[src/rtl/morph_pkg.sv]
// Shared definitions for the morphological closing controller: FSM encoding,
// counter widths and the frame-size derivations used by the top and its counters.
package morph_pkg;

  typedef enum logic [2:0] {
    ST_IDLE = 3'd0,
    ST_RD_D = 3'd1,
    ST_FL_D = 3'd2,
    ST_DR_D = 3'd3,
    ST_RD_E = 3'd4,
    ST_FL_E = 3'd5,
    ST_DR_E = 3'd6,
    ST_DONE = 3'd7
  } state_t;

  localparam int ADDR_W = 16;
  localparam int POS_W  = 11;
  // Engine input index covers N read pixels plus FILL pad pixels, so it needs one extra bit.
  localparam int IDX_W  = ADDR_W + 1;

  function automatic int fill_len(input int pic_width);
    return pic_width + 1;
  endfunction

  function automatic int pix_total(input int pic_width, input int pic_height);
    return pic_width * pic_height;
  endfunction

  function automatic logic is_erode(input state_t s);
    return (s == ST_RD_E) || (s == ST_FL_E) || (s == ST_DR_E);
  endfunction

endpackage

[src/rtl/pix_pos_cnt.sv]
// Column/row/linear position tracker for the write side; flags pixels on the
// image border so the engine can treat edge outputs specially.
module pix_pos_cnt
  import morph_pkg::*;
#(
  parameter logic [10:0] PIC_WIDTH  = 11'd250,
  parameter logic [10:0] PIC_HEIGHT = 11'd250
) (
  input  logic              clk,
  input  logic              rst_n,
  input  logic              clr,
  input  logic              inc,
  output logic [ADDR_W-1:0] addr,
  output logic              border
);

  localparam logic [POS_W-1:0] LAST_COL = PIC_WIDTH - 11'd1;
  localparam logic [POS_W-1:0] LAST_ROW = PIC_HEIGHT - 11'd1;

  logic [ADDR_W-1:0] addr_q, addr_d;
  logic [POS_W-1:0]  col_q, col_d;
  logic [POS_W-1:0]  row_q, row_d;

  always_comb begin
    addr_d = addr_q;
    col_d  = col_q;
    row_d  = row_q;
    if (clr) begin
      addr_d = '0;
      col_d  = '0;
      row_d  = '0;
    end else if (inc) begin
      addr_d = addr_q + 16'd1;
      if (col_q == LAST_COL) begin
        col_d = '0;
        row_d = row_q + 11'd1;
      end else begin
        col_d = col_q + 11'd1;
      end
    end
  end

  always_ff @(posedge clk or negedge rst_n) begin
    if (!rst_n) begin
      addr_q <= '0;
      col_q  <= '0;
      row_q  <= '0;
    end else begin
      addr_q <= addr_d;
      col_q  <= col_d;
      row_q  <= row_d;
    end
  end

  assign addr   = addr_q;
  assign border = (row_q == '0) || (row_q == LAST_ROW) ||
                  (col_q == '0) || (col_q == LAST_COL);

endmodule

[src/rtl/morph_close_ctrl.sv]
// Sequencer for a morphological closing: a dilate pass over the source image into
// an intermediate buffer, then an erode pass from that buffer to the final output.
module morph_close_ctrl
  import morph_pkg::*;
#(
  parameter logic [10:0] PIC_WIDTH  = 11'd250,
  parameter logic [10:0] PIC_HEIGHT = 11'd250,
  parameter int          PIPE_LAT   = 2
) (
  input  logic              clk,
  input  logic              rst_n,
  input  logic              start,
  input  logic              abort,
  input  logic              pix_valid,
  output logic              busy,
  output logic              rd_req,
  output logic              rd_sel,
  output logic              op_sel,
  output logic              eng_valid,
  output logic              eng_pad,
  output logic              wr_en,
  output logic              wr_sel,
  output logic [ADDR_W-1:0] wr_addr,
  output logic              wr_border,
  output logic              frame_done
);

  localparam int FILL = fill_len(int'(PIC_WIDTH));
  localparam int N    = pix_total(int'(PIC_WIDTH), int'(PIC_HEIGHT));

  localparam logic [ADDR_W-1:0] LAST_PIX   = ADDR_W'(N - 1);
  localparam logic [ADDR_W-1:0] LAST_FILL  = ADDR_W'(FILL - 1);
  localparam logic [ADDR_W-1:0] LAST_DRAIN = ADDR_W'(PIPE_LAT - 1);
  localparam logic [IDX_W-1:0]  FIRST_OUT  = IDX_W'(FILL);

  state_t            state_q, state_d;
  logic [ADDR_W-1:0] pix_cnt_q, pix_cnt_d;
  logic [ADDR_W-1:0] seq_cnt_q, seq_cnt_d;
  logic [IDX_W-1:0]  eng_idx_q, eng_idx_d;
  logic [PIPE_LAT-1:0] dly_q;

  logic pass_entry;
  logic erode;
  logic out_mark;
  logic pos_clr;
  logic pos_border;

  always_comb begin
    state_d    = state_q;
    pix_cnt_d  = pix_cnt_q;
    seq_cnt_d  = seq_cnt_q;
    eng_idx_d  = eng_idx_q;
    pass_entry = 1'b0;
    rd_req     = 1'b0;
    eng_valid  = 1'b0;
    eng_pad    = 1'b0;
    frame_done = 1'b0;

    case (state_q)
      ST_IDLE: begin
        if (start) begin
          state_d    = ST_RD_D;
          pass_entry = 1'b1;
        end
      end
      ST_RD_D, ST_RD_E: begin
        rd_req    = 1'b1;
        eng_valid = pix_valid;
        if (pix_valid) begin
          if (pix_cnt_q == LAST_PIX) begin
            pix_cnt_d = '0;
            state_d   = (state_q == ST_RD_D) ? ST_FL_D : ST_FL_E;
          end else begin
            pix_cnt_d = pix_cnt_q + 16'd1;
          end
        end
      end
      ST_FL_D, ST_FL_E: begin
        // Pad pixels push the last image rows through the window engine.
        eng_valid = 1'b1;
        eng_pad   = 1'b1;
        if (seq_cnt_q == LAST_FILL) begin
          seq_cnt_d = '0;
          state_d   = (state_q == ST_FL_D) ? ST_DR_D : ST_DR_E;
        end else begin
          seq_cnt_d = seq_cnt_q + 16'd1;
        end
      end
      ST_DR_D, ST_DR_E: begin
        if (seq_cnt_q == LAST_DRAIN) begin
          seq_cnt_d = '0;
          if (state_q == ST_DR_D) begin
            state_d    = ST_RD_E;
            pass_entry = 1'b1;
          end else begin
            state_d = ST_DONE;
          end
        end else begin
          seq_cnt_d = seq_cnt_q + 16'd1;
        end
      end
      ST_DONE: begin
        frame_done = !abort;
        state_d    = ST_IDLE;
      end
      default: state_d = ST_IDLE;
    endcase

    if (eng_valid) begin
      eng_idx_d = eng_idx_q + 17'd1;
    end
    if (pass_entry) begin
      eng_idx_d = '0;
    end

    if (abort) begin
      state_d    = ST_IDLE;
      pix_cnt_d  = '0;
      seq_cnt_d  = '0;
      eng_idx_d  = '0;
      pass_entry = 1'b0;
    end
  end

  always_ff @(posedge clk or negedge rst_n) begin
    if (!rst_n) begin
      state_q   <= ST_IDLE;
      pix_cnt_q <= '0;
      seq_cnt_q <= '0;
      eng_idx_q <= '0;
    end else begin
      state_q   <= state_d;
      pix_cnt_q <= pix_cnt_d;
      seq_cnt_q <= seq_cnt_d;
      eng_idx_q <= eng_idx_d;
    end
  end

  // Only engine inputs past the first FILL carry a complete 3x3 window worth writing.
  assign out_mark = eng_valid && (eng_idx_q >= FIRST_OUT);

  always_ff @(posedge clk or negedge rst_n) begin
    if (!rst_n) begin
      dly_q[0] <= 1'b0;
    end else if (abort) begin
      dly_q[0] <= 1'b0;
    end else begin
      dly_q[0] <= out_mark;
    end
  end

  generate
    for (genvar gi = 1; gi < PIPE_LAT; gi++) begin : g_dly
      always_ff @(posedge clk or negedge rst_n) begin
        if (!rst_n) begin
          dly_q[gi] <= 1'b0;
        end else if (abort) begin
          dly_q[gi] <= 1'b0;
        end else begin
          dly_q[gi] <= dly_q[gi-1];
        end
      end
    end
  endgenerate

  assign pos_clr = abort || pass_entry;

  pix_pos_cnt #(
    .PIC_WIDTH (PIC_WIDTH),
    .PIC_HEIGHT(PIC_HEIGHT)
  ) u_wr_pos (
    .clk   (clk),
    .rst_n (rst_n),
    .clr   (pos_clr),
    .inc   (wr_en),
    .addr  (wr_addr),
    .border(pos_border)
  );

  assign erode     = is_erode(state_q);
  assign busy      = (state_q != ST_IDLE);
  assign rd_sel    = erode;
  assign op_sel    = erode;
  assign wr_sel    = erode;
  assign wr_en     = dly_q[PIPE_LAT-1];
  assign wr_border = wr_en && pos_border;

endmodule
[config.mk]
export PLATFORM = ihp-sg13g2
export DESIGN_NAME = morph_close_ctrl
export DESIGN_NICKNAME = d
export VERILOG_FILES = /design/src/rtl/morph_pkg.sv /design/src/rtl/pix_pos_cnt.sv /design/src/rtl/morph_close_ctrl.sv
export SDC_FILE = /design/constraint.sdc
export NUM_CORES = 1
export LEC_CHECK = 0
export BUFFER_PORTS_ARGS = -buffer_cell sg13g2_buf_2
export CELL_PAD_IN_SITES_DETAIL_PLACEMENT = 0
export CELL_PAD_IN_SITES_GLOBAL_PLACEMENT = 1
export CORE_MARGIN = 17
export CORE_UTILIZATION = 40
export CTS_BUF_LIST = sg13g2_buf_4
export DETAILED_ROUTE_END_ITERATION = 6
export PLACE_DENSITY_LB_ADDON = 0.1
export SLEW_MARGIN = 10
export SYNTH_ARGS = -nofsm -noshare
export SYNTH_HDL_FRONTEND = slang
export SYNTH_HIERARCHICAL = 1
export SYNTH_SLANG_ARGS = --single-unit
[constraint.sdc]
create_clock -name clk -period 2.3 [get_ports clk]
set_input_delay 0.345 -clock clk [delete_from_list [all_inputs] [get_ports clk]]
set_output_delay 0.345 -clock clk [all_outputs]
set_load 0.02 [all_outputs]
==> out/results.ini, run 1 <==
[outcome]
status=finished, violations left
violations=max-fanout violations

[floorplan]
core_area_um2=22100
n_tap_cell=0
start_util_pct=41.1
chipHeight_um=185
die_area_um2=34200
rows=39
die_w_um=185
top_level_ports=31

[routing]
first_pass_iters=6
via_count=3755
wl_mm=14.3
drc=0
initialDrtViolationCount=171
wire_per_inst_um=23.2
vias_per_cell=6.11
ant_nets=0

[place]
portBuffers=30
globalplace.congestion=0.475
place_ws_ns=0.559
dp_hpwl_mm=10.9

[clock_network]
cts_buffers=17
clockRootBuffer=buf_4
cts_hold_buf=0
htreeDepth=4
ctsResizeCount=0
cts.sinks=92
path_clk_slew_ns=0.05
post-cts-setup-buffer-count=0
clk_latency_ns=0.30
cts_tree=built
clk_path_buf_depth=2

[global_routing]
antenna_found_initial=0
grt-busiest-layer=Metal2
grtUsagemetal3_pct=10.0
overflow=0
grt_max_degree=17
grt.metal4_usage_pct=0
grt_usage_pct=5.93
first_global_vias=4006
grt_pass1_wl_mm=23.6
grtUsagemetal2_pct=14.1

[worst_setup_path]
crit_path_max_incr_delay_ns=0.24
arrival_ns=1.89
crit_slowest_cell=nand4_1
cp.required_ns=2.48
worstPathCellList=nor4_2, nand4_1, nor4_1, nand2b_1, buf_1, buf_1, buf_1, nor2_1
cp_common_cell=buf_1
critPathKind=reg -> reg
cp_top_family=simple AND/OR/NAND/NOR gates
crit_buf_inv=3
end_kind=flip-flop
worstPathMaxFanout=8
start_kind=flip-flop
ff2ff_path_depth=8
cp_num_cells=8

[timing]
setup_ws_ns=0.581
timing.final.crit_share_pct=74.8
slew_viol_final=0
drv_fanout=1
hold_viol_final=0
worst_slew_pin_slew_ns=0.324
tns_ns=0
fin_skew_ns=0.00639
finalSetupViolations=0
rsz0062_at_grt=false
relSlewSlack_pct=87.1
max_freq_ghz=0.582
fin_crit_ns=1.72

[cells_and_area]
drive_gt1_share_pct=9.27
synthToLayoutAreaGrowth_pct=6.72
final_cell_mix=nor2_1, dfrbpq_1, buf_1
diodes=0
final_common_cell=nor2_1
nets=618
n_fill_cell=1362

[hold_path]
min_path_cells=2
hold_class=in -> reg

[synth]
synth-seq-cells=92
synth_area_um2=9100
yosysTopAreaCell=dfrbpq_1
synth_seq_area_share_pct=49.5
synth.top_cell.area_share_pct=49.5
post_synth_num_cell_types=34
ys_top_cells_by_area=dfrbpq_1, nor2_1, xor2_1
avgSynthCellArea_um2=16.7
syn_inst=544
synthFlopType=dfrbpq_1
ys_warn_count=4
synth.net_count=549

[power]
leakagePower_nw=805
ir_drop_mv=4.30
p_per_area_nw_per_um2=341

[flow_run]
cap_violations=0

-- cell type report --
type | instances | area [µm²] | area share [%]
Timing Repair Buffer | 74 | 591 | 6.09
Sequential cell | 92 | 4510 | 46.4
Multi-Input combinational cell | 408 | 4230 | 43.6
Clock inverter | 4 | 21.8 | 0.224
Inverter | 20 | 111 | 1.14
Clock buffer | 17 | 247 | 2.54
-- Yosys cell counts (7+ instances only) --
master	n
nor2_1	97
dfrbpq_1	92
xor2_1	36
xnor2_1	33
nand3_1	32
nand2_1	29
nand4_1	27
o21ai_1	22
inv_1	19
nor2b_1	18
and2_1	17
nor3_1	15
nor4_1	14
buf_1	13
mux2_1	13
a21oi_1	10
and4_1	8
and3_1	7
-- per-stage QoR --
stage          total power, mW  utilization (%)  cells  instance area [µm²]  hold WS [ns]
5_1_grt                   3.46             43.9    615                 9710         0.219
3_3_place_gp              2.73             42.6    594                 9440         0.257
4_1_cts                   3.35             43.9    615                 9710         0.226
2_1_floorplan             2.60                -    544                 9100         0.246
3_5_place_dp              2.73             42.6    594                 9440         0.257
6_report                  3.31             43.9    615                 9710         0.249
-- final timing paths --
path / slack (ns) / endpoint / startpoint
worst max register to register: 0.58 / u_wr_pos/addr[12]$_DFFE_PN0P_ / seq_cnt_q[10]$_DFFE_PN0P_
worst max-delay path: 0.58 / u_wr_pos/addr[12]$_DFFE_PN0P_ / seq_cnt_q[10]$_DFFE_PN0P_
max in group asynchronous: 1.41 / seq_cnt_q[14]$_DFFE_PN0P_ / rst_n
worst min register to register: 0.28 / wr_en$_DFF_PN0_ / dly_q[0]$_DFF_PN0_
min in group asynchronous: 0.43 / eng_idx_q[14]$_DFFE_PN0P_ / rst_n
worst min-delay path: 0.25 / pix_cnt_q[11]$_DFFE_PN0P_ / abort
-- state kept, by name (all words and copies together) (netlist names) --
register / cells
wr_en: 1
dly_q: 1
u_wr_pos/row_q: 11
eng_idx_q: 17
u_wr_pos/col_q: 11
state_q: 3
seq_cnt_q: 16
pix_cnt_q: 16
u_wr_pos/addr: 16
-- logic make-up (layout without fill, tap and decap cells) --
| group | Yosys count | after routing | synth area share (%) |
|---|---|---|---|
| and+or+nand+nor | 287 | 287 | 28.8 |
| xor gates and xnor gates | 69 | 69 | 11.0 |
| buffers and inverters | 44 | 115 | 3.95 |
| DFF | 92 | 92 | 49.5 |
| muxes | 13 | 13 | 2.59 |
| AOI/OAI and AO/OA | 39 | 39 | 4.15 |
-- layer usage --
metal   up-vias  wire, µm
Metal1     2062         -
Metal3       24      6600
Metal5        -         0
Metal4        0        97
Metal2     1669      7600
-- worst register-to-register path: stages (launching register included) --
cell and delay, ns:
dfrbpq_1 0.22, nor4_2 0.20, nand4_1 0.24, nor4_1 0.17, nand2b_1 0.18, buf_1 0.18, buf_1 0.17, buf_1 0.18
nor2_1 0.07
-- where the power goes --
group | total [mW] | internal (mW) | switching, mW
logic | 0.441 | 0.159 | 0.282
registers | 2.25 | 2.22 | 0.0384
clock network | 0.619 | 0.275 | 0.343
total | 3.31 | 2.65 | 0.664
Power figures use the tool's default switching activity.
==> run 2, diff against run 1 <==
--- a/config.mk
+++ b/config.mk
@@ -5,6 +5,7 @@
 export SDC_FILE = /design/constraint.sdc
 export NUM_CORES = 1
 export LEC_CHECK = 0
+export ABC_AREA = 1
 export BUFFER_PORTS_ARGS = -buffer_cell sg13g2_buf_2
 export CELL_PAD_IN_SITES_DETAIL_PLACEMENT = 0
 export CELL_PAD_IN_SITES_GLOBAL_PLACEMENT = 1
==> constraint.sdc (replaced) <==
create_clock -name clk -period 1.5 [get_ports clk]
set_input_delay 0.225 -clock clk [delete_from_list [all_inputs] [get_ports clk]]
set_output_delay 0.225 -clock clk [all_outputs]
set_load 0.02 [all_outputs]
==> out/results.ini, run 2 <==
[outcome]
status=finished, violations left
violations=max-fanout violations

[cells_and_area]
final_cell_mix=inv_1, nor2_1, dfrbpq_1
drive_gt1_share_pct=19.5  ; +10 points
largest_reg_flops=17  ; unchanged
synthToLayoutAreaGrowth_pct=16.1
largest-register=eng_idx_q
nets=737  ; +19%
final_common_cell=inv_1
n_fill_cell=1306  ; -4.1%
diodes=0  ; unchanged

[routing]
wire_per_inst_um=20.2  ; -13%
via_count=4211  ; +12%
drc=0  ; unchanged
first_pass_iters=4  ; -2
vias_per_cell=5.65  ; -7.4%
initialDrtViolationCount=194  ; +13%
wl_mm=15.0  ; +5.2%
ant_nets=0  ; unchanged

[synth]
ys_top_cells_by_area=dfrbpq_1, nor2_1, nor3_1
avgSynthCellArea_um2=14.4  ; -14%
synthFlopType=dfrbpq_1
synth.top_cell.area_share_pct=51.6  ; +2.1 points
synth-seq-cells=92  ; unchanged
synth.net_count=610  ; +11%
synthTopCellsByCount=inv_1, nor2_1, dfrbpq_1, nand2_1, nor3_1
yosysTopAreaCell=dfrbpq_1
syn_inst=605  ; +11%
synth.most_common_cell=inv_1
synth_seq_area_share_pct=51.6  ; +2.1 points
post_synth_num_cell_types=28  ; -18%
ys_warn_count=4  ; unchanged
synth_area_um2=8730  ; -4.1%

[clock_network]
clk_path_buf_depth=2  ; unchanged
cts_buffers=17  ; unchanged
htreeDepth=4  ; unchanged
cts.sinks=92  ; unchanged
cts_hold_buf=0  ; unchanged
path_clk_slew_ns=0.05  ; about the same
clockRootBuffer=buf_4
cts_tree=built
clk_latency_ns=0.30  ; about the same

[floorplan]
n_tap_cell=0  ; unchanged
start_util_pct=41.2  ; +0.14 points
core_area_um2=21200  ; -4.4%
rows=38  ; -2.6%
die_w_um=182  ; -1.7%
die_area_um2=33000  ; -3.4%
top_level_ports=31  ; unchanged
chipHeight_um=182  ; -1.7%

[timing]
slew_viol_final=0  ; unchanged
relSlewSlack_pct=88.2  ; +1.1 points
timing.final.crit_share_pct=93.9  ; +19 points
hold_viol_final=0  ; unchanged
tns_ns=0  ; unchanged
worst_slew_pin_slew_ns=0.296  ; -0.0287 ns
setup_ws_ns=0.0921  ; -0.489 ns
rsz0062_at_grt=true
finalSetupViolations=0  ; unchanged
fin_skew_ns=0.00767  ; +0.00127 ns
max_freq_ghz=0.710  ; +22%
drv_fanout=1  ; unchanged
fin_crit_ns=1.41  ; -0.311 ns

[power]
p_int_mw=4.26  ; +61%
p_per_area_nw_per_um2=547  ; +60%
pwr-share-comb_pct=18.1  ; +4.8 points
clock_power_share_pct=18.5  ; -0.2 points
ir_drop_mv=8.26  ; +92%
leakagePower_nw=721  ; -10%
power_switching_mw=1.29  ; +94%
switching_share_pct=23.2  ; +3.2 points
seqPwrFrac_pct=63.5  ; -4.5 points

[worst_setup_path]
worstPathMaxFanout=3  ; -5
crit_slowest_cell=dfrbpq_2
arrival_ns=1.58  ; -0.31 ns
end_kind=flip-flop
critPathKind=reg -> reg
crit_path_max_incr_delay_ns=0.20  ; -0.04 ns
cp.required_ns=1.67  ; -0.81 ns
start_kind=flip-flop
worstPathCellList=nor2_2, nand3b_1, nor2_1, nand2_2, inv_2, nand2_2, nand2_2, nor2_2, inv_2, nand2_2, nor2_2, nand2_2, nor2_2, nand2_2, nor2_2, nor2_1, nor3_1
ff2ff_path_depth=17  ; +9
cp_common_cell=nand2_2

[global_routing]
grt_usage_pct=6.28  ; +0.35 points
grt_pass1_wl_mm=24.7  ; +4.5%
first_global_vias=4316  ; +7.7%
grt_max_degree=17  ; unchanged
antenna_found_initial=0  ; unchanged
overflow=0  ; unchanged

[hold_path]
min_path_cells=2  ; unchanged
hold_class=in -> reg

[place]
globalplace.congestion=0.457  ; -3.7%
dp_hpwl_mm=11.3  ; +4.1%
portBuffers=30  ; unchanged
place_ws_ns=-0.00974  ; -0.568 ns

[flow_run]
cap_violations=0  ; unchanged

[run 2: changes by cell type after synthesis, sizes merged, moves of 13 or more]
cell	before	now
inv	20	98
buf	24	9
nand4	27	13
xor2	36	0
nor3	15	73
xnor2	33	8
a21oi	11	28
mux2	13	0
nand2	30	79
[run 2: worst paths after layout]
check,start,to,slack (ns)
worst max register to register,seq_cnt_q[5]$_DFFE_PN0P_,u_wr_pos/row_q[7]$_DFFE_PN0P_,0.09
min in group asynchronous,rst_n,eng_idx_q[12]$_DFFE_PN0P_,0.19
worst min register to register,dly_q[0]$_DFF_PN0_,wr_en$_DFF_PN0_,0.26
max in group asynchronous,rst_n,pix_cnt_q[7]$_DFFE_PN0P_,0.83
worst min-delay path,abort,seq_cnt_q[2]$_DFFE_PN0P_,0.12
worst max-delay path,seq_cnt_q[5]$_DFFE_PN0P_,u_wr_pos/row_q[7]$_DFFE_PN0P_,0.09
[run 2: critical path, delay by kind of cell (launching register included)]
kind	cells	cell delay, ns
buffers and inverters	2	0.09
and+or+nand+nor	15	1.00
DFF	1	0.20
[run 2: area by class of cell]
class	instances	area (µm²)	share of cell area, %
sequential	92	4530	44.8
clock buffer	17	247	2.44
clock inverter	15	81.6	0.806
multi-input combinational	406	3710	36.6
inverter	98	591	5.84
timing repair buffer	117	969	9.57
[run 2: per-stage QoR]
stage / hold slack [ns] / util [%] / cells / total power, mW / instance area (µm²)
CTS: 0.109 / 46.3 / 721 / 5.51 / 9810
global route: 0.0887 / 47.8 / 745 / 5.81 / 10100
floorplan: 0.246 / - / 605 / 4.16 / 8840
global placement: 0.261 / 44.7 / 688 / 4.48 / 9460
detailed placement: 0.255 / 44.7 / 688 / 4.48 / 9460
finish: 0.115 / 47.8 / 745 / 5.54 / 10100
[run 2: power groups by stage]
stage | clock network (mW) | registers [mW] | logic [mW]
floorplan | 0 | 3.55 | 0.605
global placement | 0 | 3.56 | 0.920
detailed placement | 0 | 3.56 | 0.924
CTS | 1.06 | 3.51 | 0.938
global route | 1.17 | 3.52 | 1.13
finish | 1.02 | 3.52 | 1.00
[run 2: layer usage]
layer	up-vias	track usage, %	routed length [µm]
Metal2	1880	15.4	8330
Metal4	0	0	165
Metal1	2295	-	-
Metal3	36	10.3	6550
Metal5	-	0	0
[run 2: logic make-up after synthesis]
group	Yosys count	synth area share, %
AND/OR/NAND/NOR	337	33.5
buffers and inverters	107	7.07
XOR/XNOR	8	1.33
flip-flops	92	51.6
AO/OA/AOI/OAI	61	6.46
[run 2: timing repair]
action / in CTS / in global routing
gates resized for setup: 2 / 43
setup endpoints to repair: 2 / 46
setup buffers: 1 / 24
gates cloned: 0 / 0
pin swaps: 1 / 23
